<file path="src/rtl/timer_sched_pkg.sv">
// Shared types for the multi-channel timeout scheduler: channel state, per-channel
// timing configuration and the zero-to-one length saturation helper.
package timer_sched_pkg;

  // Widest supported timeout length; channel counters are this wide internally.
  localparam int CNT_W_MAX = 32;

  typedef enum logic {
    ST_IDLE  = 1'b0,
    ST_ARMED = 1'b1
  } state_e;

  typedef struct packed {
    logic [CNT_W_MAX-1:0] remaining;
    logic [CNT_W_MAX-1:0] reload;
    logic                 periodic;
  } ch_cfg_t;

  function automatic logic [CNT_W_MAX-1:0] sat1(input logic [CNT_W_MAX-1:0] cycles);
    return (cycles == '0) ? CNT_W_MAX'(1) : cycles;
  endfunction

endpackage

</file>
<file path="src/rtl/timer_sched_ch.sv">
// One scheduler channel: IDLE/ARMED FSM, tick-down counter with optional reload,
// registered expiry pulse and sticky pending bit. CNT_W must not exceed CNT_W_MAX.
module timer_sched_ch
  import timer_sched_pkg::*;
#(
  parameter int CNT_W = 32
) (
  input  logic             clk_i,
  input  logic             rst_i,
  input  logic             en_i,
  input  logic             tick_i,
  input  logic             req_valid_i,
  input  logic [CNT_W-1:0] req_cycles_i,
  input  logic             req_periodic_i,
  input  logic             cancel_i,
  input  logic             pend_clr_i,
  output logic             req_ready_o,
  output state_e           state_o,
  output logic             expire_o,
  output logic             pend_o
);

  state_e               state_q;
  ch_cfg_t              cfg_q;
  logic                 expire_q;
  logic                 pend_q;
  logic                 fire;
  logic [CNT_W_MAX-1:0] cycles_ext;

  assign cycles_ext  = CNT_W_MAX'(req_cycles_i);
  assign req_ready_o = (state_q == ST_IDLE) & en_i & ~cancel_i;
  // A cancel in the final-tick cycle suppresses both the pulse and the pending set.
  assign fire = (state_q == ST_ARMED) & tick_i & ~cancel_i &
                (cfg_q.remaining == CNT_W_MAX'(1));

  always_ff @(posedge clk_i or posedge rst_i) begin
    if (rst_i) begin
      state_q  <= ST_IDLE;
      cfg_q    <= '0;
      expire_q <= 1'b0;
      pend_q   <= 1'b0;
    end else begin
      expire_q <= fire;
      // Setting wins over a clear both in the expiry cycle and in the pulse cycle.
      pend_q   <= (pend_q & ~pend_clr_i) | fire | expire_q;
      case (state_q)
        ST_IDLE: begin
          if (req_valid_i && req_ready_o) begin
            cfg_q.remaining <= sat1(cycles_ext);
            cfg_q.reload    <= sat1(cycles_ext);
            cfg_q.periodic  <= req_periodic_i;
            state_q         <= ST_ARMED;
          end
        end
        ST_ARMED: begin
          if (cancel_i) begin
            state_q <= ST_IDLE;
          end else if (tick_i) begin
            if (cfg_q.remaining == CNT_W_MAX'(1)) begin
              if (cfg_q.periodic) cfg_q.remaining <= cfg_q.reload;
              else                state_q         <= ST_IDLE;
            end else begin
              cfg_q.remaining <= cfg_q.remaining - CNT_W_MAX'(1);
            end
          end
        end
        default: state_q <= ST_IDLE;
      endcase
    end
  end

  assign state_o  = state_q;
  assign expire_o = expire_q;
  assign pend_o   = pend_q;

endmodule

</file>
<file path="src/rtl/timer_sched.sv">
// Multi-channel timeout scheduler: a shared prescaler tick drives NUM_CH independent
// one-shot/periodic channels whose sticky pending bits are ORed into one interrupt.
module timer_sched
  import timer_sched_pkg::*;
#(
  parameter int NUM_CH = 4,
  parameter int CNT_W  = 32,
  parameter int DIV_W  = 16
) (
  input  logic                    clk_i,
  input  logic                    rst_i,
  input  logic                    en_i,
  input  logic [DIV_W-1:0]        div_i,
  input  logic [NUM_CH-1:0]       req_valid_i,
  output logic [NUM_CH-1:0]       req_ready_o,
  input  logic [NUM_CH*CNT_W-1:0] req_cycles_i,
  input  logic [NUM_CH-1:0]       req_periodic_i,
  input  logic [NUM_CH-1:0]       cancel_i,
  output logic [NUM_CH-1:0]       busy_o,
  output logic [NUM_CH-1:0]       expire_o,
  input  logic [NUM_CH-1:0]       pend_clr_i,
  output logic [NUM_CH-1:0]       pend_o,
  output logic                    irq_o
);

  logic [DIV_W-1:0] psc_q, psc_d;
  logic             tick;
  state_e           ch_state [NUM_CH];

  // A divisor lowered below the current count wraps the prescaler without a tick.
  always_comb begin
    psc_d = psc_q;
    if (en_i) psc_d = (psc_q >= div_i) ? '0 : psc_q + DIV_W'(1);
  end

  assign tick = en_i & (psc_q == div_i);

  always_ff @(posedge clk_i or posedge rst_i) begin
    if (rst_i) psc_q <= '0;
    else       psc_q <= psc_d;
  end

  for (genvar g = 0; g < NUM_CH; g++) begin : g_ch
    timer_sched_ch #(.CNT_W(CNT_W)) u_ch (
      .clk_i          (clk_i),
      .rst_i          (rst_i),
      .en_i           (en_i),
      .tick_i         (tick),
      .req_valid_i    (req_valid_i[g]),
      .req_cycles_i   (req_cycles_i[g*CNT_W +: CNT_W]),
      .req_periodic_i (req_periodic_i[g]),
      .cancel_i       (cancel_i[g]),
      .pend_clr_i     (pend_clr_i[g]),
      .req_ready_o    (req_ready_o[g]),
      .state_o        (ch_state[g]),
      .expire_o       (expire_o[g]),
      .pend_o         (pend_o[g])
    );
    assign busy_o[g] = (ch_state[g] == ST_ARMED);
  end

  assign irq_o = |pend_o;

endmodule

</file>
<file path="config.mk">
export PLATFORM = ihp-sg13g2
export DESIGN_NAME = timer_sched
export DESIGN_NICKNAME = d
export VERILOG_FILES = /design/src/rtl/timer_sched_pkg.sv /design/src/rtl/timer_sched_ch.sv /design/src/rtl/timer_sched.sv
export SDC_FILE = /design/constraint.sdc
export NUM_CORES = 1
export LEC_CHECK = 0
export BUFFER_PORTS_ARGS = -buffer_cell sg13g2_buf_2
export CORE_ASPECT_RATIO = 0.8
export CORE_MARGIN = 20
export CORE_UTILIZATION = 50
export CTS_CLUSTER_DIAMETER = 100
export DETAILED_ROUTE_END_ITERATION = 10
export PLACE_DENSITY = 0.79
export SLEW_MARGIN = 20
export SYNTH_ARGS = -nofsm -noshare
export SYNTH_HDL_FRONTEND = slang
export SYNTH_SLANG_ARGS = --single-unit
</file>
<file path="constraint.sdc">
create_clock -name clk_i -period 6 [get_ports clk_i]
set_clock_uncertainty 0.15 [all_clocks]
set_input_delay 0 -clock clk_i [delete_from_list [all_inputs] [get_ports clk_i]]
set_output_delay 0 -clock clk_i [all_outputs]
set_load 0.005 [all_outputs]
</file>
==> impl_results.md, run 1 <==
* Area share of the largest cell type after synthesis at 47.1%
* RSZ-0062 raised after global routing: false
* Sum of routed wire length over all layers at 68.6 mm
* GRT Total Usage at 10.8%
* Via/cell ratio at 7.00
* Clk Latency, worst-skew pair at around 310 ps
* Pwr Density at around 170 mW/mm²
* Worst EP arrival at about 2800 ps
* Iter 0 DRT Violations at 1148
* Grt ovf at 0
* Chip width at 314 µm
* Hold endpoint: g_ch[0].u_ch.expire_o
* Ports at 180
* Worst setup EP type: flop
* Chip height at between 200 and 300 µm
* Top achievable clock speed at 0.369 GHz
* DRC viols at 0
* Crit path time final at 2710 ps
* Cell taking the most area after synthesis: dfrbpq_1
* Core area at 0.0588 mm²
* Worst setup path class: flop to flop
* Cell variety after synth at 37
* First-pass GRT wire length at about 110 mm
* Nets at 2360
* Crit share post-route at 45.2%
* Final setup viols at 0
* CTS tree: built
* Ys Warns at 1
* Metal2 wire length at 34.5 mm
* Leak Pwr at about 1700 nW
* Dpl hpwl at 50.2 mm
* Status: finished clean
* Pins over their fanout limit at 0
* Startpoint Class: flop
* Relative slew slack at 76.4%
* Final Max Tran Viols at 0
* Setup TNS at 0 ps
* Number of max-cap violations at 0
* # rows at 57
* PostCTS Resize Cnt at 0
* Routed len/inst at 31.2 µm
* Vias in the first global route at approximately 16000
* Fin. Hold Viols at 0
* Root Buffer: buf_8
* R2R Path Start: g_ch[3].u_ch.cfg_q[45]
* CTS clk-pin slew, worst paths at approximately 30 ps
* Syn Nets at 2006
* Largest net degree at the start of global routing at 9
* Worst-Margin Slew at 593 ps
* Dpl ws at 3450 ps
* Metal3 WL at 30.6 mm
* Register bit total from synthesis at about 290
* Required time of the worst setup path at 6040 ps
* CTS Sinks at 288
* Well tap count at 0
* Die area at about 0.08 mm²
* Routed vias at 15400
* Min-delay src: div_i[0]
* Hold Crit Class: input port to flop
* End of the worst register-to-register path: g_ch[3].u_ch.pend_o
* ANT nets after route at 0
* Initial Utilization at 50.9%
* Ratio of cells with drive above 1 in the final layout at 11.8%
* Post-Syn Area at 0.0300 mm²
* Area contributors post-synth: dfrbpq_1, o21ai_1, mux2_1
* Initial antenna violation count at 0
* Clk buf depth at 3
* Hold depth at 5
* Peak supply drop at between 3 and 4 mV
* Worst r2r path cells at 8
* Metal4 wire length at 3.59 mm
* CTS Buf Count at 45
* Main synth FF type: dfrbpq_1
* Number of buffers added on ports at approximately 180
* Avg Inst Size Synth at 16.3 µm²
* Synth-to-layout area growth at 18.2%
* FF-to-FF setup slack at approximately 3300 ps
* Critical path peak fanout at 8
* Drt first pass iters at 5
* Mapped Cells at 1843
* Routability cong. at 0.540
* N_diodes at 0
* Setup WS post-layout at 3290 ps
* Sequential area share after synthesis at between 40 and 50%
* H-tree levels at 3
[worst max-delay path by stage]
stage | start | cells after the start | endpoint
6_report | g_ch[3].u_ch.cfg_q[45] | 8 | g_ch[3].u_ch.pend_o
5_1_grt | g_ch[3].u_ch.cfg_q[45] | 8 | g_ch[3].u_ch.pend_o
4_1_cts | g_ch[3].u_ch.cfg_q[45] | 8 | g_ch[3].u_ch.pend_o
3_5_place_dp | psc_q[5] | 10 | g_ch[3].u_ch.cfg_q[55]
3_3_place_gp | psc_q[5] | 10 | g_ch[3].u_ch.cfg_q[55]
2_1_floorplan | rst_i | 1 | g_ch[0].u_ch.cfg_q[0]
[synthesized netlist by cell type (all sizes together) (37+ instances only)]
cell,number
o21ai,221
buf,209
mux2,93
nor3,61
nand3,48
dfrbpq,288
nand4,37
inv,109
a21o,75
a22oi,127
nor4,66
a21oi,83
nand2,148
nand2b,42
nor2,69
[registers in the layout, summed over array words and instances, names as in the netlist]
signal              flops
g_ch.u_ch.cfg_q       260
psc_q                  16
g_ch.u_ch.expire_o      4
g_ch.u_ch.state_o       4
g_ch.u_ch.pend_o        4
[stage by stage]
step	total power [mW]	utilization, %	std cells	cell area (µm²)	hold WS, ps
2_1_floorplan	4.08	-	1843	30000	-61.3
3_3_place_gp	4.16	52.2	1984	30700	28.9
3_5_place_dp	4.21	52.2	1984	30700	33.4
4_1_cts	5.94	60.2	2199	35400	11.5
5_1_grt	6.16	60.2	2199	35400	55.5
6_report	5.96	60.2	2199	35400	40.5
[worst max-delay path, cell delays in order (launching register included)]
cell and delay (ps):
dfrbpq_1 210, nor4_1 240, nand4_1 320, nor3_1 510
buf_1 290, inv_1 130, nor3_1 240, or3_1 150
dlygate4sd3_1 360
[report_power, final]
group / internal [mW] / total [mW] / switching (mW)
sequential: 3.11 / 3.32 / 0.213
combinational: 0.472 / 0.986 / 0.514
clock: 1.08 / 1.65 / 0.578
total: 4.66 / 5.96 / 1.30
[placed cells by master, fill, tap and decap left out, types with 2 or more instances in the layout]
master         count
a21o_1            75
a21oi_1           82
a221oi_1          28
a22oi_1          127
and2_1            28
and3_1             7
and4_1             2
buf_1            171
buf_16            40
buf_2            179
buf_8              9
dfrbpq_1         288
dlygate4sd3_1    166
inv_1            109
mux2_1            93
nand2_1          146
nand2_2            2
nand2b_1          42
nand3_1           48
nand3b_1           6
nand4_1           37
nor2_1            69
nor2b_1           25
nor3_1            54
nor3_2             7
nor4_1            48
nor4_2            18
o21ai_1          221
or2_1             14
or3_1              6
or4_1             11
xnor2_1           25
xor2_1            12
[what timing repair did]
| item | 4_1_cts | 5_1_grt |
|---|---|---|
| hold buffers | 166 | 0 |
| endpoints found under the hold margin | 287 | 0 |
| setup buffers | 0 | 0 |
[layer usage]
layer	track usage [%]	vias up	share of wire (%)
Metal3	17.0	603	45
Metal1	-	7440	-
Metal5	0	-	0.0058
Metal4	0.348	2	5.2
Metal2	26.8	7358	50
[logic make-up (layout without fill, tap and decap cells)]
| group | count (synthesis) | in the layout | synth area share (%) |
|---|---|---|---|
| compound gates | 534 | 534 | 18.4 |
| mux | 93 | 93 | 5.63 |
| flops | 288 | 288 | 47.1 |
| buf+inv | 318 | 674 | 9.14 |
| xor+xnor | 37 | 37 | 1.79 |
| simple gates | 573 | 573 | 18.0 |
[area by class of cell]
cell class | instances | area [µm²]
Timing Repair Buffer | 516 | 5580
Inverter | 109 | 593
Multi-Input combinational cell | 1237 | 13100
Fill cell | 2915 | 23400
Clock buffer | 49 | 2030
Sequential cell | 288 | 14100
(Power assumes the default switching activity.)
==> inputs of run 2 (changes only) <==
--- a/config.mk
+++ b/config.mk
@@ -5,13 +5,14 @@
 export SDC_FILE = /design/constraint.sdc
 export NUM_CORES = 1
 export LEC_CHECK = 0
+export ABC_AREA = 1
 export BUFFER_PORTS_ARGS = -buffer_cell sg13g2_buf_2
 export CORE_ASPECT_RATIO = 0.8
 export CORE_MARGIN = 20
 export CORE_UTILIZATION = 50
 export CTS_CLUSTER_DIAMETER = 100
 export DETAILED_ROUTE_END_ITERATION = 10
-export PLACE_DENSITY = 0.79
+export PLACE_DENSITY = 0.82
 export SLEW_MARGIN = 20
 export SYNTH_ARGS = -nofsm -noshare
 export SYNTH_HDL_FRONTEND = slang
==> constraint.sdc (replaced) <==
create_clock -name clk_i -period 2.47 [get_ports clk_i]
set_clock_uncertainty 0.15 [all_clocks]
set_input_delay 0 -clock clk_i [delete_from_list [all_inputs] [get_ports clk_i]]
set_output_delay 0 -clock clk_i [all_outputs]
set_load 0.005 [all_outputs]
==> run 2 against run 1 <==
- flip-flop and latch count unchanged
- design area up 1.1%
- worst hold slack better by 25 ps
- global-route usage up 0.19 points
- clock power up 140%
- largest power group unchanged
==> impl_results.md, run 2 <==
* Area contributors post-synth: dfrbpq_1, nand2_1, o21ai_1
* Sum of routed wire length over all layers at 68.8 mm (+0.27%)
* Critical path peak fanout at 6 (-2)
* Final Max Tran Viols at 0 (unchanged)
* Cell taking the most area after synthesis: dfrbpq_1
* Clk buf depth at 3 (unchanged)
* Pins over their fanout limit at 0 (unchanged)
* Worst r2r path cells at 10 (+2)
* CTS Buf Count at 45 (unchanged)
* Ports at 180 (unchanged)
* Number of buffers added on ports at 179 (unchanged)
* Final setup viols at 0 (unchanged)
* Simple-Gate Fraction of Synth Area at 25.8% (+7.8 points)
* Reg with most FFs: g_ch.u_ch.cfg_q
* Most common cell in the synthesized netlist: nand2_1
* First-pass GRT wire length at 107 mm (+1.5%)
* Chip height at 259 µm (about the same)
* Chip width at 314 µm (about the same)
* Most common cell after layout, fill and taps aside: nand2_1
* Top achievable clock speed at 0.448 GHz (+21%)
* Mapped Cells at 2103 (+14%)
* Die area at 0.0814 mm² (+0.14%)
* Clk Latency, worst-skew pair at 310 ps (about the same)
* Vias in the first global route at 16100 (+3.9%)
* Metal4 track utilization from global routing at 0.732% (+0.38 points)
* Ratio of cells with drive above 1 in the final layout at 12.5% (+0.76 points)
* XOR/XNOR share of the synthesized area at 1.40% (-0.39 points)
* Largest family of logic cells by synthesized area: simple AND/OR/NAND/NOR gates
* Initial antenna violation count at 0 (unchanged)
* CTS clk-pin slew, worst paths at 30 ps (about the same)
* Top Usage Layer GRT: Metal2
* Post-Syn Area at 0.0300 mm² (+0.17%)
* Area share of the largest cell type after synthesis at 47.0% (-0.083 points)
* Routability cong. at 0.544 (+0.85%)
* Max FFs per register at 260 (unchanged)
* Dpl hpwl at 50.8 mm (+1.3%)
* Sequential area share after synthesis at 47.0% (-0.083 points)
* Number of max-cap violations at 0 (unchanged)
* Relative slew slack at 74.4% (-2.0 points)
* Finished Core Util at 60.8% (+0.57 points)
* Cell variety after synth at 36 (-2.7%)
* CP max stage delay at 360 ps (-150 ps)
* Largest net degree at the start of global routing at 9 (unchanged)
* Top post-synthesis cells by count: nand2_1, o21ai_1, dfrbpq_1
* Synth-to-layout area growth at 19.3%
* Crit share post-route at 90.4% (+45 points)
* Main synth FF type: dfrbpq_1
* GRT Total Usage at 11.0% (+0.19 points)
* Most frequent cells in the layout: nand2_1, o21ai_1, dfrbpq_1, inv_1, buf_2
* CP most frequent cell: nand2_1
* Leak Pwr at 1720 nW (-1.1%)
* Hold depth at 5 (unchanged)
* Register bit total from synthesis at 288 (unchanged)
* Startpoint Class: flop
* Fin. Hold Viols at 0 (unchanged)
* Well tap count at 0 (unchanged)
* Pwr Density at 406 mW/mm² (+140%)
* ANT nets after route at 0 (unchanged)
* Compound-cell area share of the yosys netlist at 13.9% (-4.5 points)
* DRC viols at 0 (unchanged)
* Required time of the worst setup path at 2510 ps (-3530 ps)
* Worst setup path class: flop to flop
* H-tree levels at 3 (unchanged)
* Slowest cell on the critical path: dlygate4sd3_1
* Worst setup EP type: flop
* Global routing usage on Metal2 at 27.0% (+0.20 points)
* PostCTS Resize Cnt at 0 (unchanged)
* Ys Warns at 1 (unchanged)
* Syn Nets at 2266 (+13%)
* RSZ-0062 raised after global routing: false
* Worst EP arrival at 2280 ps (-470 ps)
* Grt ovf at 0 (unchanged)
* Min-delay src: req_valid_i[2]
* Metal3 Track Usage GR at 17.2% (+0.22 points)
* CTS tree: built
* Iter 0 DRT Violations at 1089 (-5.1%)
* Crit path time final at 2230 ps (-475 ps)
* Setup TNS at 0 ps (unchanged)
* FILL cells at 2933 (+0.62%)
* Via/cell ratio at 6.40 (-8.6%)
* N_diodes at 0 (unchanged)
* Core area at 0.0589 mm² (+0.18%)
* Portion of netlist area occupied by mux cells at 1.57% (-4.1 points)
* CP Launch Point: g_ch[3].u_ch.cfg_q[47]
* Drt first pass iters at 5 (unchanged)
* Routed len/inst at 27.3 µm (-13%)
* Peak supply drop at 8.35 mV (+130%)
* Cell chain of the critical path: nor2_1, nand2_1, nor2_2, inv_1, nor4_1, nand2_1, buf_1, nor3_1, or3_1, dlygate4sd3_1
* R2R Path Start: g_ch[3].u_ch.cfg_q[47]
* Root Buffer: buf_8
* Nets at 2682 (+14%)
* Status: finished clean
* Avg Inst Size Synth at 14.3 µm² (-12%)
* Hold Crit Class: input port to flop
* Worst-Margin Slew at 642 ps (+49.1 ps)
* # rows at 57 (unchanged)
* CTS Sinks at 288 (unchanged)
* Initial Utilization at 50.9% (about the same)
* Largest registers: g_ch.u_ch.cfg_q: 260 flops, psc_q: 16 flops
* Routed vias at 16100 (+4.8%)
-- run 2: cell count changes after synthesis, sizes merged, moves of 27 or more --
cell / change
nand2: +319
a221oi: -28
nor2: +94
a22oi: -59
o21ai: +72
a21o: -69
inv: +142
mux2: -67
nand3: +37
buf: -70
nor4: -27
-- run 2: through the flow --
| step | area (µm²) | hold slack, ps | power [mW] | setup slack [ps] | instances |
|---|---|---|---|---|---|
| 2_1_floorplan | 30000 | -56.2 | 9.78 | 854 | 2103 |
| 3_3_place_gp | 31300 | 32.7 | 10.2 | 304 | 2316 |
| 3_5_place_dp | 31300 | 34.0 | 10.3 | 269 | 2316 |
| 4_1_cts | 35800 | 37.5 | 14.5 | 208 | 2521 |
| 5_1_grt | 35800 | 67.0 | 15.1 | 14.3 | 2521 |
| 6_report | 35800 | 65.7 | 14.6 | 236 | 2521 |
-- run 2: repair_timing --
action	CTS	global route
hold buffers	156	0
setup buffers	0	0
endpoints found under the hold margin	300	0
-- run 2: final timing paths --
check	slack (ps)	endpoint
max	240	g_ch[3].u_ch.pend_o
min	70	g_ch[2].u_ch.cfg_q[24]
max reg2reg	240	g_ch[3].u_ch.pend_o
min reg2reg	140	g_ch[1].u_ch.cfg_q[48]
max in group asynchronous	1110	g_ch[1].u_ch.cfg_q[16]
min in group asynchronous	290	g_ch[1].u_ch.cfg_q[27]
-- run 2: worst max-delay path: cells and delay by family, from the launching register on --
family | cells | cell delay [ps]
flip-flops | 1 | 190
buffers and inverters | 3 | 620
AND/OR/NAND/NOR | 7 | 1160
-- run 2: logic make-up (layout without fill, tap and decap cells) --
kind of cell           Yosys count  in the layout
XOR/XNOR                        29             29
AND/OR/NAND/NOR                928            928
flip-flops                     288            288
buffers and inverters          390            808
AO/OA/AOI/OAI                  442            442
multiplexers                    26             26
-- run 2: where the power goes --
group / switching [mW] / internal [mW] / total [mW]
Clock: 1.40 / 2.61 / 4.02
Sequential: 0.422 / 7.52 / 7.94
Combinational: 1.48 / 1.11 / 2.60
-- run 2: area by class of cell --
class	count	area [µm²]	share of cell area, %
Sequential cell	288	14100	39.4
Multi-Input combinational cell	1425	12800	35.7
Timing Repair Buffer	508	5450	15.2
Clock buffer	49	2030	5.66
Inverter	251	1450	4.05
-- run 2: metal layers --
metal	share of wire [%]	routed length [µm]	up-vias
Metal5	0.086	59	-
Metal4	7.1	4910	9
Metal3	44	30200	792
Metal2	49	33600	7392
Metal1	-	-	7942
==> inputs of run 3 (changes only) <==
--- a/config.mk
+++ b/config.mk
@@ -12,7 +12,8 @@
 export CORE_UTILIZATION = 50
 export CTS_CLUSTER_DIAMETER = 100
 export DETAILED_ROUTE_END_ITERATION = 10
-export PLACE_DENSITY = 0.82
+export PLACE_DENSITY = 0.79
+export SKIP_LAST_GASP = 1
 export SLEW_MARGIN = 20
 export SYNTH_ARGS = -nofsm -noshare
 export SYNTH_HDL_FRONTEND = slang
==> constraint.sdc (replaced) <==
create_clock -name clk_i -period 2.3 [get_ports clk_i]
set_clock_uncertainty 0.15 [all_clocks]
set_input_delay 0 -clock clk_i [delete_from_list [all_inputs] [get_ports clk_i]]
set_output_delay 0 -clock clk_i [all_outputs]
set_load 0.005 [all_outputs]
==> run 3 against run 2 <==
- cell count increased by 0.52%
- worst hold slack got worse by 42 ps
- critical endpoint is now g_ch[3].u_ch.cfg_q[1]
- highest routed layer unchanged
- global-route usage decreased by 0.067 points
==> impl_results.md, run 3 (same netlist as run 2, synthesis figures left out) <==
* Via/cell ratio at 6.34 (-1.0%)
* Iter 0 DRT Violations at 930 (-15%)
* Chip height at 259 µm (unchanged)
* Initial antenna violation count at 0 (unchanged)
* RSZ-0062 raised after global routing: false
* Worst-Margin Slew at 489 ps (-153 ps)
* Switching share of power at 22.7% (-0.047 points)
* Hold depth at 7 (+2)
* Hold endpoint: psc_q[0]
* Crit path time final at 2160 ps
* ANT nets after route at 0 (unchanged)
* Clk Latency, worst-skew pair at 310 ps (about the same)
* Ratio of cells with drive above 1 in the final layout at 13.1% (+0.61 points)
* First-pass GRT wire length at 107 mm (-0.36%)
* Cell chain of the critical path: dlygate4sd3_1, buf_2, inv_1, nor3_1, nand2_2, inv_1, buf_2, buf_1, o21ai_1, dlygate4sd3_1, o21ai_1
* H-tree levels at 3 (unchanged)
* Slowest cell on the critical path: dlygate4sd3_1
* Worst EP arrival at 2200 ps (-80 ps)
* CTS tree: built
* Ports at 180 (unchanged)
* Logic pwr share at 17.9% (about the same)
* Pwr Density at 434 mW/mm² (+6.8%)
* Most frequent cells in the layout: nand2_1, o21ai_1, dfrbpq_1, inv_1, buf_2
* Final Max Tran Viols at 0 (unchanged)
* Leak Pwr at 1710 nW (-0.67%)
* Clock Power Share at 27.6% (about the same)
* N_diodes at 0 (unchanged)
* Multi-input logic area at 0.0128 mm² (about the same)
* Required time of the worst setup path at 2340 ps (-170 ps)
* Well tap count at 0 (unchanged)
* Core area at 0.0589 mm² (unchanged)
* CTS Buf Count at 45 (unchanged)
* Setup TNS at 0 ps (unchanged)
* Most common cell after layout, fill and taps aside: nand2_1
* Worst setup EP type: flop
* Routed len/inst at 27.0 µm (-0.96%)
* Initial Utilization at 50.9% (unchanged)
* Synth-to-layout area growth at 20.0%
* Nets at 2695 (+0.48%)
* Critical path peak fanout at 7 (+1)
* Max FFs per register at 260 (unchanged)
* Internal at 12.1 mW (+7.5%)
* Placed cell area at 0.0314 mm² (+0.61%)
* Drt first pass iters at 7 (+2)
* Fin. Hold Viols at 0 (unchanged)
* Reg with most FFs: g_ch.u_ch.cfg_q
* CTS Sinks at 288 (unchanged)
* R2R Path Start: g_ch[0].u_ch.cfg_q[49]
* # rows at 57 (unchanged)
* Sum of routed wire length over all layers at 68.5 mm (-0.45%)
* CP max stage delay at 400 ps (+40 ps)
* Reg area at 0.0141 mm² (unchanged)
* Worst setup path class: input port to flop
* End of the worst register-to-register path: g_ch[0].u_ch.cfg_q[42]
* Startpoint Class: input port
* Crit path max-delay family: buffers and inverters
* FF-to-FF setup slack at 200 ps (-40 ps)
* Switch Pwr at 3.55 mW (+7.2%)
* Worst r2r path cells at 13 (+3)
* Status: finished clean
* Hold Crit Class: input port to flop
* Chip width at 314 µm (unchanged)
* Grt ovf at 0 (unchanged)
* Dpl hpwl at 51.3 mm (+0.85%)
* Largest net degree at the start of global routing at 9 (unchanged)
* Number of max-cap violations at 0 (unchanged)
* Largest registers: g_ch.u_ch.cfg_q: 260 flops, psc_q: 16 flops
* Peak supply drop at 45.5 mV (+440%)
* Design area at 0.0360 mm² (+0.56%)
* Top achievable clock speed at about 0.46 GHz
* FILL cells at 2936 (+0.10%)
* Final setup viols at 0 (unchanged)
* Root Buffer: buf_8
* Vias in the first global route at 16100 (-0.34%)
* Relative slew slack at 80.5% (+6.1 points)
* DRC viols at 0 (unchanged)
* Setup bufs post-CTS at 0 (unchanged)
* Min-delay src: div_i[7]
* Reg power frac at 54.5% (about the same)
* Routability cong. at 0.542 (-0.35%)
* Number of buffers added on ports at 179 (unchanged)
* Worst path buffer plus inverter count at 7 (+4)
* Crit share post-route at 93.9%
* Clk buf depth at 3 (unchanged)
* Die area at 0.0814 mm² (unchanged)
* Pins over their fanout limit at 0 (unchanged)
* CTS clk-pin slew, worst paths at 30 ps (about the same)
* Routed vias at 16100 (-0.51%)
* GRT Total Usage at 10.9% (-0.067 points)
==> run 3: cell types whose count changed in the layout (fill, tap and decap cells not counted), sizes merged <==
| cell | before | now |
|---|---|---|
| buf | 401 | 414 |
==> run 3: through the flow <==
step	total power [mW]	instances	utilization [%]	worst slack, ps	hold WS, ps
3_5_place_dp	11.1	2329	53.3	159	29.3
6_report	15.6	2534	61.1	140	23.6
4_1_cts	15.6	2534	61.1	116	0.564
3_3_place_gp	11.0	2329	53.3	226	19.5
2_1_floorplan	10.5	2103	-	684	-56.2
5_1_grt	16.2	2534	61.1	32.2	23.7
==> run 3: worst max path at each step <==
stage / start / to / depth (start not counted)
finish: en_i / g_ch[3].u_ch.cfg_q[1] / 11
floorplan: rst_i / g_ch[0].u_ch.cfg_q[0] / 1
detailed placement: psc_q[2] / g_ch[2].u_ch.cfg_q[54] / 11
global route: psc_q[2] / g_ch[0].u_ch.cfg_q[44] / 13
global placement: psc_q[2] / g_ch[2].u_ch.cfg_q[40] / 11
CTS: psc_q[2] / g_ch[2].u_ch.cfg_q[33] / 11
==> run 3: routing by layer <==
metal / routed length (µm) / vias up / track usage (%)
Metal1: - / 7947 / -
Metal2: 34100 / 7490 / 26.9
Metal3: 30500 / 605 / 17.4
Metal4: 3790 / 11 / 0.412
Metal5: 60 / - / 0
==> run 3: final cells by class <==
| cell class | instances | area share, % |
|---|---|---|
| Sequential cell | 288 | 39.2 |
| Timing Repair Buffer | 521 | 15.7 |
| Multi-Input combinational cell | 1425 | 35.5 |
| Inverter | 251 | 4.03 |
| Clock buffer | 49 | 5.63 |
==> run 3: power by group through the flow <==
stage,Clock [mW],Sequential [mW],Combinational [mW]
after floorplan,0,8.38,2.12
after global placement,0,8.53,2.44
after detailed placement,0,8.56,2.54
after CTS,4.32,8.51,2.73
after global routing,4.49,8.59,3.10
final,4.32,8.52,2.79
==> run 3: repair_timing <==
item                                    in CTS  in global routing
gates resized for setup                      0                  2
endpoints found under the hold margin      300                  0
hold buffers                               156                  0
endpoints found under the setup margin       0                 30
==> run 3: tightest hold or removal path, cell delays in order <==
cell     delay, ps
buf_2           80
a21oi_1         90
nor3_1          50
a21oi_1         80
nor2_1          50
a21oi_1         70
a21oi_1         30
